--- src/rtl/frequency_encoder.sv ---
// frequency_encoder
//
// Measures the frequency of an asynchronous square wave by counting its
// rising edges over a gate window of GATE_CYCLES clocks. Each completed
// window is reported as an 8-bit count that saturates at 8'hFF, together
// with a one-cycle valid strobe. Windows run back-to-back while enable is
// held high. Dropping enable abandons the current window without a report.
//
// Optional build macro: FREQ_ENC_GLITCH_FILTER_EN
//   When it is defined, a 2-cycle stability filter sits between the
//   synchronizer and the edge detector. Single-cycle pulses and gaps are
//   ignored, and the input latency grows by 2 cycles.
//
// Parameters:
//   GATE_CYCLES  gate window length in clk cycles (2..65535)
//   SYNC_STAGES  synchronizer depth on freq_in (2..4)
//
// Ports:
//   clk                  system clock, rising edge
//   rst                  asynchronous reset, active-high
//   enable               measurement enable, synchronous to clk
//   freq_in              asynchronous signal under measurement
//   encoded_binary_code  last completed window's edge count, saturated at 255
//   code_valid           one-cycle pulse when encoded_binary_code updates
//   overflow             last completed window reached 255 or more edges
module frequency_encoder #(
   parameter int GATE_CYCLES = 1000,
   parameter int SYNC_STAGES = 2
) (
   input  logic       clk,
   input  logic       rst,
   input  logic       enable,
   input  logic       freq_in,
   output logic [7:0] encoded_binary_code,
   output logic       code_valid,
   output logic       overflow
);

   localparam int WIN_W = (GATE_CYCLES > 2) ? $clog2(GATE_CYCLES) : 1;
   localparam logic [WIN_W-1:0] WIN_LAST = WIN_W'(GATE_CYCLES - 1);

   typedef enum logic [1:0] {
      IDLE    = 2'd0,
      ARM     = 2'd1,
      MEASURE = 2'd2
   } state_t;

   state_t               state;
   state_t               state_next;
   logic [SYNC_STAGES-1:0] sync_p0;
   logic                 level;
   logic                 hist_p0;
   logic                 rise_p1;
   logic [WIN_W-1:0]     win_cnt;
   logic [7:0]           edge_cnt;
   logic [7:0]           edge_next;
   logic                 win_done;

   function automatic logic [7:0] sat_inc(input logic [7:0] cnt, input logic hit);
      return (hit && (cnt != 8'hFF)) ? cnt + 8'd1 : cnt;
   endfunction

   // ---- stage p0: synchronizer ----
   always_ff @(posedge clk or posedge rst) begin
      if (rst) begin
         sync_p0 <= '0;
      end else begin
         sync_p0 <= {sync_p0[SYNC_STAGES-2:0], freq_in};
      end
   end

`ifdef FREQ_ENC_GLITCH_FILTER_EN
   // ---- optional stability filter ----
   // The filtered level only follows the synchronized level once two
   // consecutive samples agree, so 1-cycle pulses and gaps never get through.
   logic raw_d;
   logic filt;

   always_ff @(posedge clk or posedge rst) begin
      if (rst) begin
         raw_d <= 1'b0;
         filt  <= 1'b0;
      end else begin
         raw_d <= sync_p0[SYNC_STAGES-1];
         if (sync_p0[SYNC_STAGES-1] == raw_d) begin
            filt <= raw_d;
         end
      end
   end

   assign level = filt;
`else
   assign level = sync_p0[SYNC_STAGES-1];
`endif

   // ---- stage p1: edge detector ----
   // The history flop tracks the level in every state, so in ARM it is holding
   // the current level and a static input can never look like an edge.
   always_ff @(posedge clk or posedge rst) begin
      if (rst) begin
         hist_p0 <= 1'b0;
         rise_p1 <= 1'b0;
      end else begin
         hist_p0 <= level;
         rise_p1 <= level & ~hist_p0;
      end
   end

   // ---- control: state register and next-state logic ----
   always_ff @(posedge clk or posedge rst) begin
      if (rst) begin
         state <= IDLE;
      end else begin
         state <= state_next;
      end
   end

   always_comb begin
      state_next = state;
      case (state)
         IDLE:    if (enable) state_next = ARM;
         ARM:     state_next = enable ? MEASURE : IDLE;
         MEASURE: if (!enable) state_next = IDLE;
         default: state_next = IDLE;
      endcase
   end

   // Final cycle of a window. An edge pulse in this same cycle still counts.
   assign win_done  = (state == MEASURE) && enable && (win_cnt == WIN_LAST);
   assign edge_next = sat_inc(edge_cnt, rise_p1);

   // ---- window and edge counters ----
   // Both counters are cleared in IDLE and ARM, when a window is abandoned, and
   // at a window boundary so that the next window starts with no dead cycle.
   always_ff @(posedge clk or posedge rst) begin
      if (rst) begin
         win_cnt  <= '0;
         edge_cnt <= 8'h00;
      end else if ((state != MEASURE) || !enable || win_done) begin
         win_cnt  <= '0;
         edge_cnt <= 8'h00;
      end else begin
         win_cnt  <= win_cnt + WIN_W'(1);
         edge_cnt <= edge_next;
      end
   end

   // ---- output register ----
   always_ff @(posedge clk or posedge rst) begin
      if (rst) begin
         encoded_binary_code <= 8'h00;
         code_valid          <= 1'b0;
         overflow            <= 1'b0;
      end else begin
         code_valid <= win_done;
         if (win_done) begin
            encoded_binary_code <= edge_next;
            overflow            <= (edge_next == 8'hFF);
         end
      end
   end

endmodule
--- config.mk ---
export PLATFORM = ihp-sg13g2
export DESIGN_NAME = frequency_encoder
export DESIGN_NICKNAME = d
export VERILOG_FILES = /design/src/rtl/frequency_encoder.sv
export SDC_FILE = /design/constraint.sdc
export NUM_CORES = 1
export LEC_CHECK = 0
export BUFFER_PORTS_ARGS = -buffer_cell sg13g2_buf_2
export CAP_MARGIN = 20
export CORE_MARGIN = 25
export CORE_UTILIZATION = 35
export CTS_BUF_LIST = sg13g2_buf_2 sg13g2_buf_4 sg13g2_buf_8
export DETAILED_ROUTE_END_ITERATION = 12
export PLACE_DENSITY_LB_ADDON = 0.08
export SYNTH_ARGS = -nofsm -noshare
export SYNTH_HDL_FRONTEND = slang
export SYNTH_SLANG_ARGS = --single-unit
--- constraint.sdc ---
create_clock -name clk -period 1.1 [get_ports clk]
set_input_delay 0.33 -clock clk [delete_from_list [all_inputs] [get_ports clk]]
set_output_delay 0.33 -clock clk [all_outputs]
set_load 0.02 [all_outputs]
# --- Yosys cells after proc, flatten, opt, wreduce, memory -nomap -nowiden ---
# Cells that the tools add are included.
totals:
  ff_bits: 34
  in_bits: 4
  out_inout_bits: 10
  word_cells: 36
classes:
  addsub: 2
  eq_ne: 8
  mux: 7
  bitwise: 2
  reduce_logical: 8
ops:
  columns: ["op", "count"]
  rows:
  - ["8-bit 2-to-1 mux", 2]
  - ["10-bit by 1-bit adder with 10-bit output, second input constant", 1]
  - ["10-bit equality test, second input constant", 1]
  - ["10-bit 2-to-1 mux", 1]
  - ["8-bit by 1-bit adder with 8-bit output, second input constant", 1]
  - ["8-bit equality test, second input constant", 1]
  - ["8-bit != test, second input constant", 1]
  - ["2-bit 2-to-1 mux", 3]
  - ["2-bit != test, second input constant", 3]
  - ["2-bit one-hot mux with 3 select lines", 1]
  - ["1-bit logical AND", 3]
  - ["2-bit by 1-bit equality test with 1-bit output, second input constant", 1]
  - ["2-bit equality test, second input constant", 1]
  - ["2-bit zero test", 1]
  - ["1-bit logical OR", 2]
  - ["2-bit AND reduction", 1]
  - ["1-bit AND", 1]
  - ["1-bit zero test", 1]
  - ["1-bit NOT", 1]

# --- Depth between registers and ports, before layout ---
# Gate-level depths: netlist of the first run.
depth:
  ltp_word: 5
  ltp_mapped: 7

# --- Least setup slack after synthesis of the first run ---
# Ideal clock, no wire load.
synth_path:
  path_type: "in2reg"
  start: "input enable"
  end: "register overflow"
  setup_ps: 117
  arrival_ps: 965
  setup_slack_ps: 18
  stages: 6
  path_cell_list: "nor2b_1 > nand2_2 > nand2b_2 > buf_4 > nor4_2 > a21o_1"
synth_via:
  elab_chain_len: 2
synth_lines:
  columns: ["element", "line", "rtl"]
  rows:
  - ["start, declared", "32", "input logic enable,"]
  - ["1-bit logical AND (2 in series)", "129", "assign win_done = (state == MEASURE) && enable && (win_cnt == WIN_LAST);"]
  - ["end signal, assigned", "158", "overflow <= (edge_next == 8'hFF);"]
  - ["end, declared", "36", "output logic overflow"]
# No other way between the ends.
# A chain may end at the register's enable or synchronous reset.

# --- Worst setup path in the final report of the first run ---
layout_path:
  start: "register edge_cnt[2]"
  end: "register encoded_binary_code[5]"
layout_via:
  elab_chain_len: 3
  word_cells_on_any_way: 4
  classes_between: "add/sub: 1; eq/ne: 1; mux: 1; reduce/logical: 1"
layout_lines:
  columns: ["element", "line", "rtl"]
  rows:
  - ["start, declared", "55", "logic [7:0] edge_cnt;"]
  - ["start signal, assigned", "144", "edge_cnt <= edge_next;"]
  - ["branches (longest 2 deep; another with 8-bit by 1-bit adder with 8-bit output)", null, null]
  - ["8-bit 2-to-1 mux *", "60", "return (hit && (cnt != 8'hFF)) ? cnt + 8'd1 : cnt;"]
  - ["end signal, assigned", "157", "encoded_binary_code <= edge_next;"]
  - ["end, declared", "34", "output logic [7:0] encoded_binary_code,"]
# Every way passes the cells marked *.

==> results.md, run 1 <==
- Status: finished clean
- Maxcap violations: 0
- Fraction of layout cells with a size suffix above 1: 25.1%
- Sequential share of the synthesized area: 61.1%
- Routed Antenna Nets: 0
- Final WS setup: roughly 0.04 ns
- Mapped Cells: 141
- Seq pwr share: 71.2%
- Crit path DAT: 1.17 ns
- Slowest cell on the critical path: dfrbpq_2
- Vias per cell: 5.65
- Starting Density: between 30% and 40%
- Setup Slack @ Placement: -0.0406 ns
- Worst-Skew Late Latency: 0.23 ns
- Routability Congestion: 0.463
- Die X: 138 um
- Logic pwr share: 3.1%
- Diodes inserted: 0
- Crit. End Element: register
- Pwr per Cell Area: 755 nW/um^2
- Port bufs: 13
- Netlist cell types: 28
- Finished Cell Area: 3180 sq um
- IR drop worst, VDD: 6.36 mV
- Hold Path Class: in2reg
- Area grow syn2layout: 16.6%
- Fin crit share: 96.5%
- Tap cells: 0
- Clock Skew: between 0.009 and 0.01 ns
- Avg Inst Size Synth: 19.3 sq um
- Worst path required time: 1.21 ns
- Count of final setup violators: 0
- P_leak: 266 nW
- Grt total ovfl: 0
- Mapped Nets: 145
- Switching power total: 0.353 mW
- Post-layout minimum cycle time: 1.06 ns
- Cells along the critical path: and4_1 > buf_2 > and2_2 > and4_1 > nor2_1 > mux2_2
- Main synth FF type: dfrbpq_1
- Post-DP HPWL: between 3 and 4 mm
- First-pass GRT wire length: 7.11 mm
- Number of iterations in the first detailed-routing pass: 4
- Net Sw Frac: 14.7%
- Die area: roughly 19000 sq um
- Wl on Metal2: 2.40 mm
- Residual DRC: 0
- Most used cell, CP: and4_1
- Tightest Pin Transition: approximately 0.22 ns
- Placement row count: 22
- CORE AREA: 7260 sq um
- Routed vias: 1079
- Vias in the first global route: roughly 1200
- CTS tree: done
- Detailed-routed wire length on Metal4: approximately 7 um
- CTS max path bufs: 2
- Most frequent cells in the layout: 26 x dfrbpq_1, 20 x nor2_1, 20 x buf_1
- Yosys reg bits: 34
- Final Hold Viols: 0
- DR iter-0 viols: 35
- Wirelength, routed: 4.31 mm
- Delay-heaviest family, CP: simple AND/OR/NAND/NOR gates
- Post-DP Area: ~2900 sq um
- Clk pwr share: 25.7%
- Most common cell after layout, fill and taps aside: dfrbpq_1
- Final Max Tran Viols: 0
- Hold buffer count at cts: 0
- Internal power: 2.05 mW
- I/O pins: 14
- Clock Tree Root: buf_4
- Fmax: 942 MHz
- TritonCTS buffer count: 9
- Slew headroom: 91.3%
- Clock sink total: 34
- H-tree depth: 3
- Setup CP Type: reg2reg
- Final nets: 191
- GRT Util Overall: 3.43%
- Max-fanout violation count: 0
- Metal3 WL post-DR: 1.90 mm
- Core Util, Final: 43.8%
- Mapped cell area: 2730 sq um
- Initial antenna violation count: 0
- Yosys Warn Count: 1
- Max incr delay on CP: 0.20 ns
- Reg clk slew, reported paths: 0.05 ns
- CP Launch Type: register
- Wire per inst: 22.5 um
- Die Height: 138 um
- Largest net degree at the start of global routing: 9
- RSZ-0062 raised after global routing: true
- CP Buf/Inv Count: 1
- Crit-path max FO: 4
## metal layers
layer	share of wire, %	GRT usage, %
Metal5	0	0
Metal4	0.16	0
Metal3	44	5.48
Metal2	56	8.57
## power by group through the flow
stage / combinational, mW / sequential, mW / clock [mW]
after floorplan: 0.0515 / 1.72 / 0
after global placement: 0.0738 / 1.72 / 0
after detailed placement: 0.0749 / 1.73 / 0
after CTS: 0.0756 / 1.71 / 0.640
after global routing: 0.0833 / 1.71 / 0.700
final: 0.0742 / 1.71 / 0.616
## stage by stage
stage               std cells  total power, mW  setup TNS, ns  hold slack [ns]
floorplan                 141             1.78              0            0.184
global placement          171             1.80         -0.311            0.189
global route              191             2.49         -0.156            0.163
finish                    191             2.40              0            0.191
CTS                       186             2.42              0            0.180
detailed placement        171             1.80         -0.377            0.186
## area by class of cell
| type | instances | area, sq um |
|---|---|---|
| Multi-Input combinational cell | 98 | 974 |
| Fill cell | 448 | 4090 |
| Sequential cell | 34 | 1680 |
| Timing Repair Buffer | 40 | 337 |
| Clock buffer | 9 | 131 |
| Clock inverter | 6 | 32.7 |
| Inverter | 4 | 23.6 |
## worst paths after layout
path / start / to / cells after the start / slack, ns
worst max register to register: edge_cnt[2]$_DFF_PP0_ / encoded_binary_code[5]$_DFFE_PP0P_ / 6 / 0.04
worst max-delay path: edge_cnt[2]$_DFF_PP0_ / encoded_binary_code[5]$_DFFE_PP0P_ / 6 / 0.04
worst min register to register: sync_p0[0]$_DFF_PP0_ / sync_p0[1]$_DFF_PP0_ / 0 / 0.20
worst min-delay path: freq_in / sync_p0[0]$_DFF_PP0_ / 1 / 0.19
min in group asynchronous: rst / encoded_binary_code[2]$_DFFE_PP0P_ / 2 / 0.37
max in group asynchronous: rst / win_cnt[8]$_DFF_PP0_ / 3 / 0.44
## worst reg2reg max path, stage delays in order, from the launching register on
cell      delay, ns
dfrbpq_2       0.20
and4_1         0.18
buf_2          0.09
and2_2         0.12
and4_1         0.17
nor2_1         0.06
mux2_2         0.13
## kinds of logic after synthesis
kind of cell | share of synthesized area [%]
simple gates | 22.7
flops | 61.1
compound gates | 5.79
xor+xnor | 5.33
buf+inv | 3.66
mux | 1.40
## synthesized netlist by cell type, drive strengths merged (4+ instances only)
library cell,count,area share [%]
nor2b,7,2.3
nand2,16,4.4
buf,5,2.9
xor2,6,3.2
nor2,20,5.3
dfrbpq,34,61
and2,5,1.7
xnor2,4,2.1
o21ai,13,4.3
nand3,5,1.7
inv,4,0.80
nand2b,4,1.5
## state kept, by name, indices dropped and copies added (netlist names)
| signal | flops |
|---|---|
| sync_p0 | 2 |
| win_cnt | 10 |
| overflow | 1 |
| rise_p1 | 1 |
| encoded_binary_code | 8 |
| hist_p0 | 1 |
| edge_cnt | 8 |
| code_valid | 1 |
| state | 2 |
## what timing repair did
item,in CTS,in global routing
hold endpoints to repair,0,0
gates resized for setup,0,13
setup buffers,0,5
setup endpoints to repair,0,19
No activity file was read; power rests on OpenSTA's default activity.
==> run 2: changes to the inputs <==
- CORE_UTILIZATION: 35 -> 50
- HOLD_SLACK_MARGIN: not set -> 0.02
- RECOVER_POWER: not set -> 25
==> results.md, run 2 (same netlist as run 1, synthesis figures left out) <==
- Max-fanout violation count: 0
- Hold Path Stages: 1
- GRT Util Overall: under 10%
- Layout fillers: 278
- Post-DP HPWL: 3.02 mm
- Fmax: between 900 and 1000 MHz
- Post-layout minimum cycle time: slightly above 1 ns
- Area grow syn2layout: 18.5%
- Wl on Metal2: between 2 and 2.5 mm
- Metal3 WL post-DR: 1.70 mm
- Detailed-routed wire length on Metal4: around 76 um
- TritonCTS buffer count: 9
- Die area: 15300 sq um
- Clock sink total: 34
- IR drop worst, VDD: 4.63 mV
- Tightest Pin Transition: about 0.23 ns
- Clock Skew: ~0.0035 ns
- First-pass GRT wire length: 6.79 mm
- DR iter-0 viols: 71
- Register Area: 1680 sq um
- Multi-input logic area: 973 sq um
- Final WS setup: 0.0602 ns
- Worst reg2reg startpoint: edge_cnt[4]$_DFF_PP0_
- Internal reg-to-reg setup slack: approximately 0.06 ns
- Slew headroom: 91.0%
- Diodes inserted: 0
- CTS tree: done
- Wirelength, routed: 3.99 mm
- Grt total ovfl: 0
- CTS max path bufs: 2
- RSZ-0062 raised after global routing: true
- Worst-Skew Late Latency: 0.22 ns
- Tap cells: 0
- Max reg flops: 10
- Routability Congestion: 0.461
- Routed Antenna Nets: 0
- I/O pins: 14
- Die X: 124 um
- Placement row count: 19
- Reg clk slew, reported paths: around 0.040 ns
- Fin crit share: 94.5%
- Count of final setup violators: 0
- Global-route Metal4 utilization: 0%
- Crit. End Element: register
- Metal2 Use GR: 10.2%
- Setup Slack @ Placement: -0.0593 ns
- Largest regs: win_cnt (10), edge_cnt (8), encoded_binary_code (8)
- Global routing's busiest layer: Metal2
- Hold_sp: freq_in
- P_leak: 139 nW
- Vias in the first global route: roughly 1200
- Residual DRC: 0
- Routed vias: roughly 1100
- Final Max Tran Viols: 0
- Most frequent cells in the layout: 27 x dfrbpq_1, 25 x buf_1, 20 x nor2_1
- Worst path required time: 1.20 ns
- Maxcap violations: 0
- Metal3 Usage GRT: 6.11%
- Initial antenna violation count: 0
- H-tree depth: 3
- Status: finished clean
- Most common cell after layout, fill and taps aside: dfrbpq_1
- R2R depth: 6
- Die Height: 124 um
- Final nets: just under 200
- Largest register by flop count: win_cnt
- PnR Total Power: roughly 2.4 mW
- Fraction of layout cells with a size suffix above 1: a little under a quarter
- Pwr per Cell Area: 744 nW/um^2
- CORE AREA: 5240 sq um
- RR Endpoint: overflow$_DFFE_PP0P_
- Setup_tns: 0 ns
- Setup CP Type: reg2reg
- Number of iterations in the first detailed-routing pass: 4
- Hold Path Class: in2reg
- Port bufs: 13
- Hold buffer count at cts: 0
- Starting Density: a little over half
- Vias per cell: 5.62
- Core Util, Final: between 60% and 70%
- Wire per inst: 20.4 um
- WHS Endpoint: sync_p0[0]$_DFF_PP0_
- Largest net degree at the start of global routing: 9
- Clock Tree Root: buf_4
- Final Hold Viols: 0
- Crit-path max FO: 4
- Crit path DAT: around 1.1 ns
- CP Launch Type: register
[run 2: layout make-up]
type                       instances  area share, %
sequential                        34           52.0
multi-input combinational         98           30.1
timing repair buffer              45           12.2
clock buffer                       9           4.04
clock inverter                     6           1.01
inverter                           4          0.674
[run 2: worst max-delay path by stage]
stage	from	to	slack [ns]	cells after the start
3_3_place_gp	enable	encoded_binary_code[6]$_DFFE_PP0P_	-0.03	6
5_1_grt	edge_cnt[3]$_DFF_PP0_	overflow$_DFFE_PP0P_	-0.03	6
4_1_cts	win_cnt[8]$_DFF_PP0_	encoded_binary_code[1]$_DFFE_PP0P_	0.005	5
6_report	edge_cnt[4]$_DFF_PP0_	overflow$_DFFE_PP0P_	0.06	6
2_1_floorplan	enable	overflow$_DFFE_PP0P_	0.02	6
3_5_place_dp	enable	encoded_binary_code[1]$_DFFE_PP0P_	-0.06	6
[run 2: metrics by stage]
step	instance area [sq um]	hold slack, ns	cells
6_report	3230	0.198	196
2_1_floorplan	2730	0.184	141
5_1_grt	3230	0.176	196
4_1_cts	3170	0.184	192
3_5_place_dp	2990	0.186	175
3_3_place_gp	2990	0.185	175
[run 2: repair_timing]
item | in CTS | in global routing
setup endpoints to repair | 1 | 12
setup buffers | 2 | 4
resized for setup | 0 | 15
pin swaps | 0 | 7
[run 2: routing by layer]
metal,vias to the layer above,part of all wire [%]
Metal5,-,0
Metal4,0,1.9
Metal3,20,43
Metal2,480,55
Metal1,602,-
[run 2: worst max-delay path, cell delays in order, from the launching register on]
cell and delay [ns]:
dfrbpq_2 0.20, nand3_1 0.15, buf_1 0.11, nor2b_2 0.06, mux2_1 0.18, nor4_2 0.13, a21o_1 0.10
[run 2: where the power goes]
part,switching [mW],total (mW),internal [mW]
combinational,0.0413,0.0784,0.0370
clock,0.300,0.616,0.316
sequential,0.0102,1.71,1.70
==> run 3: changes to the inputs <==
- PLACE_DENSITY: not set -> 0.74
- PLACE_DENSITY_LB_ADDON: 0.08 -> not set
==> results.md, run 3 (same netlist as run 1, synthesis figures left out) <==
- Max incr delay on CP: about 0.2 ns
- Metal3 WL post-DR: ~1.8 mm
- Most frequent cells in the layout: 31 x dfrbpq_1, 23 x buf_1, 20 x nor2_1
- Clock Skew: roughly 0.0060 ns
- H-tree depth: 3
- Setup_tns: 0 ns
- Status: finished clean
- Cells along the critical path: and4_2 > nor2b_2 > mux2_1 > nor4_2 > a21o_1
- Core Util, Final: 60.6%
- Routability Congestion: 0.463
- Slowest cell on the critical path: dfrbpq_2
- Non-Filler Instances: 193
- Final Hold Viols: 0
- Final WS setup: 0.0584 ns
- Largest register by flop count: win_cnt
- Tap cells: 0
- Final Max Tran Viols: 0
- Initial antenna violation count: 0
- Die Height: 124 um
- Crit-path max FO: 3
- Crit. End Element: register
- Grt total ovfl: 0
- Die area: 15300 sq um
- Setup CP Type: reg2reg
- Diodes inserted: 0
- Wirelength, routed: 4.08 mm
- DR iter-0 viols: 55
- Delay-heaviest family, CP: simple AND/OR/NAND/NOR gates
- IR drop worst, VDD: ~7.9 mV
- Fmax: 960 MHz
- CP Buf/Inv Count: 0
- Residual DRC: 0
- Wire per inst: 21.1 um
- Vias per cell: around 5.8
- Hold buffer count at cts: 0
- Max reg flops: 10
- Maxcap violations: 0
- Clock sink total: 34
- Tightest Pin Transition: approximately 0.23 ns
- CP Launch Type: register
- CORE AREA: 5240 sq um
- Starting Density: 52.0%
- Max-fanout violation count: 0
- Port bufs: 13
- Layout fillers: 276
- CTS max path bufs: 2
- Count of final setup violators: 0
- Wl on Metal2: 2.22 mm
- Largest regs: win_cnt (10), edge_cnt (8), encoded_binary_code (8)
- Fraction of layout cells with a size suffix above 1: 20.2%
- Crit path DAT: between 1 and 1.5 ns
- Detailed-routed wire length on Metal4: 87 um
- Routed vias: 1112
- Worst path required time: about 1.2 ns
- Clock Tree Root: buf_4
- Number of iterations in the first detailed-routing pass: 4
- Slew headroom: 90.8%
- Largest net degree at the start of global routing: 9
- Fin crit share: between 90% and 100%
- Routed Antenna Nets: 0
- P_leak: 144 nW
- Worst-Skew Late Latency: 0.22 ns
- CTS tree: done
- Reg clk slew, reported paths: 0.04 ns
- Vias in the first global route: 1112
- Most common cell after layout, fill and taps aside: dfrbpq_1
- Placement row count: 19
- Cell Count Post-Placement: 171
- TritonCTS buffer count: 9
- Post-DP HPWL: 3.04 mm
- Post-layout minimum cycle time: roughly 1.0 ns
- First-pass GRT wire length: 6.60 mm
- Setup Slack @ Placement: -0.0442 ns
- Area grow syn2layout: 16.6%
- GRT Util Overall: 3.87%
- I/O pins: 14
- Pwr per Cell Area: 754 nW/um^2
- Final nets: 193
- Hold Path Class: reg2reg
- Die X: 124 um
run 3: cell types whose count changed in the layout (fill, tap and decap cells not counted), sizes merged:
cell,before,now
buf,54,51
run 3: metrics by stage:
stage	instance area (sq um)	hold WS [ns]	power (mW)
6_report	3180	0.198	2.40
2_1_floorplan	2730	0.184	1.78
3_5_place_dp	2940	0.190	1.80
5_1_grt	3180	0.173	2.47
3_3_place_gp	2940	0.188	1.80
4_1_cts	3120	0.189	2.42
run 3: path summary, 6_finish.rpt:
path,start,to,slack (ns),cells past startpoint
worst max-delay path,edge_cnt[2]$_DFF_PP0_,overflow$_DFFE_PP0P_,0.06,5
worst min-delay path,sync_p0[0]$_DFF_PP0_,sync_p0[1]$_DFF_PP0_,0.20,0
worst max register to register,edge_cnt[2]$_DFF_PP0_,overflow$_DFFE_PP0P_,0.06,5
worst min register to register,sync_p0[0]$_DFF_PP0_,sync_p0[1]$_DFF_PP0_,0.20,0
max in group asynchronous,rst,win_cnt[7]$_DFF_PP0_,0.37,3
min in group asynchronous,rst,rise_p1$_DFF_PP0_,0.43,2
run 3: layout make-up:
class / count / area [sq um] / area share [%]
clock buffers: 9 / 131 / 4.11
clock inverters: 6 / 32.7 / 1.03
inverters: 4 / 21.8 / 0.685
multi-input cells: 98 / 965 / 30.4
flip-flops and latches: 34 / 1670 / 52.6
repair buffers: 42 / 356 / 11.2
run 3: what timing repair did:
item / CTS / global route
setup buffers: 1 / 6
resized for setup: 0 / 8
pin swaps: 1 / 5
setup endpoints to repair: 7 / 9
run 3: power by group:
group          internal (mW)  switching [mW]
combinational         0.0346          0.0421
clock                  0.316           0.298
sequential              1.70          0.0105
total                   2.05           0.351
run 3: metal layers:
layer,up-vias,part of all wire (%),GRT usage [%]
Metal5,-,0,0
Metal4,0,2.1,0
Metal3,22,43,5.81
Metal2,500,54,10.2
Metal1,590,-,-
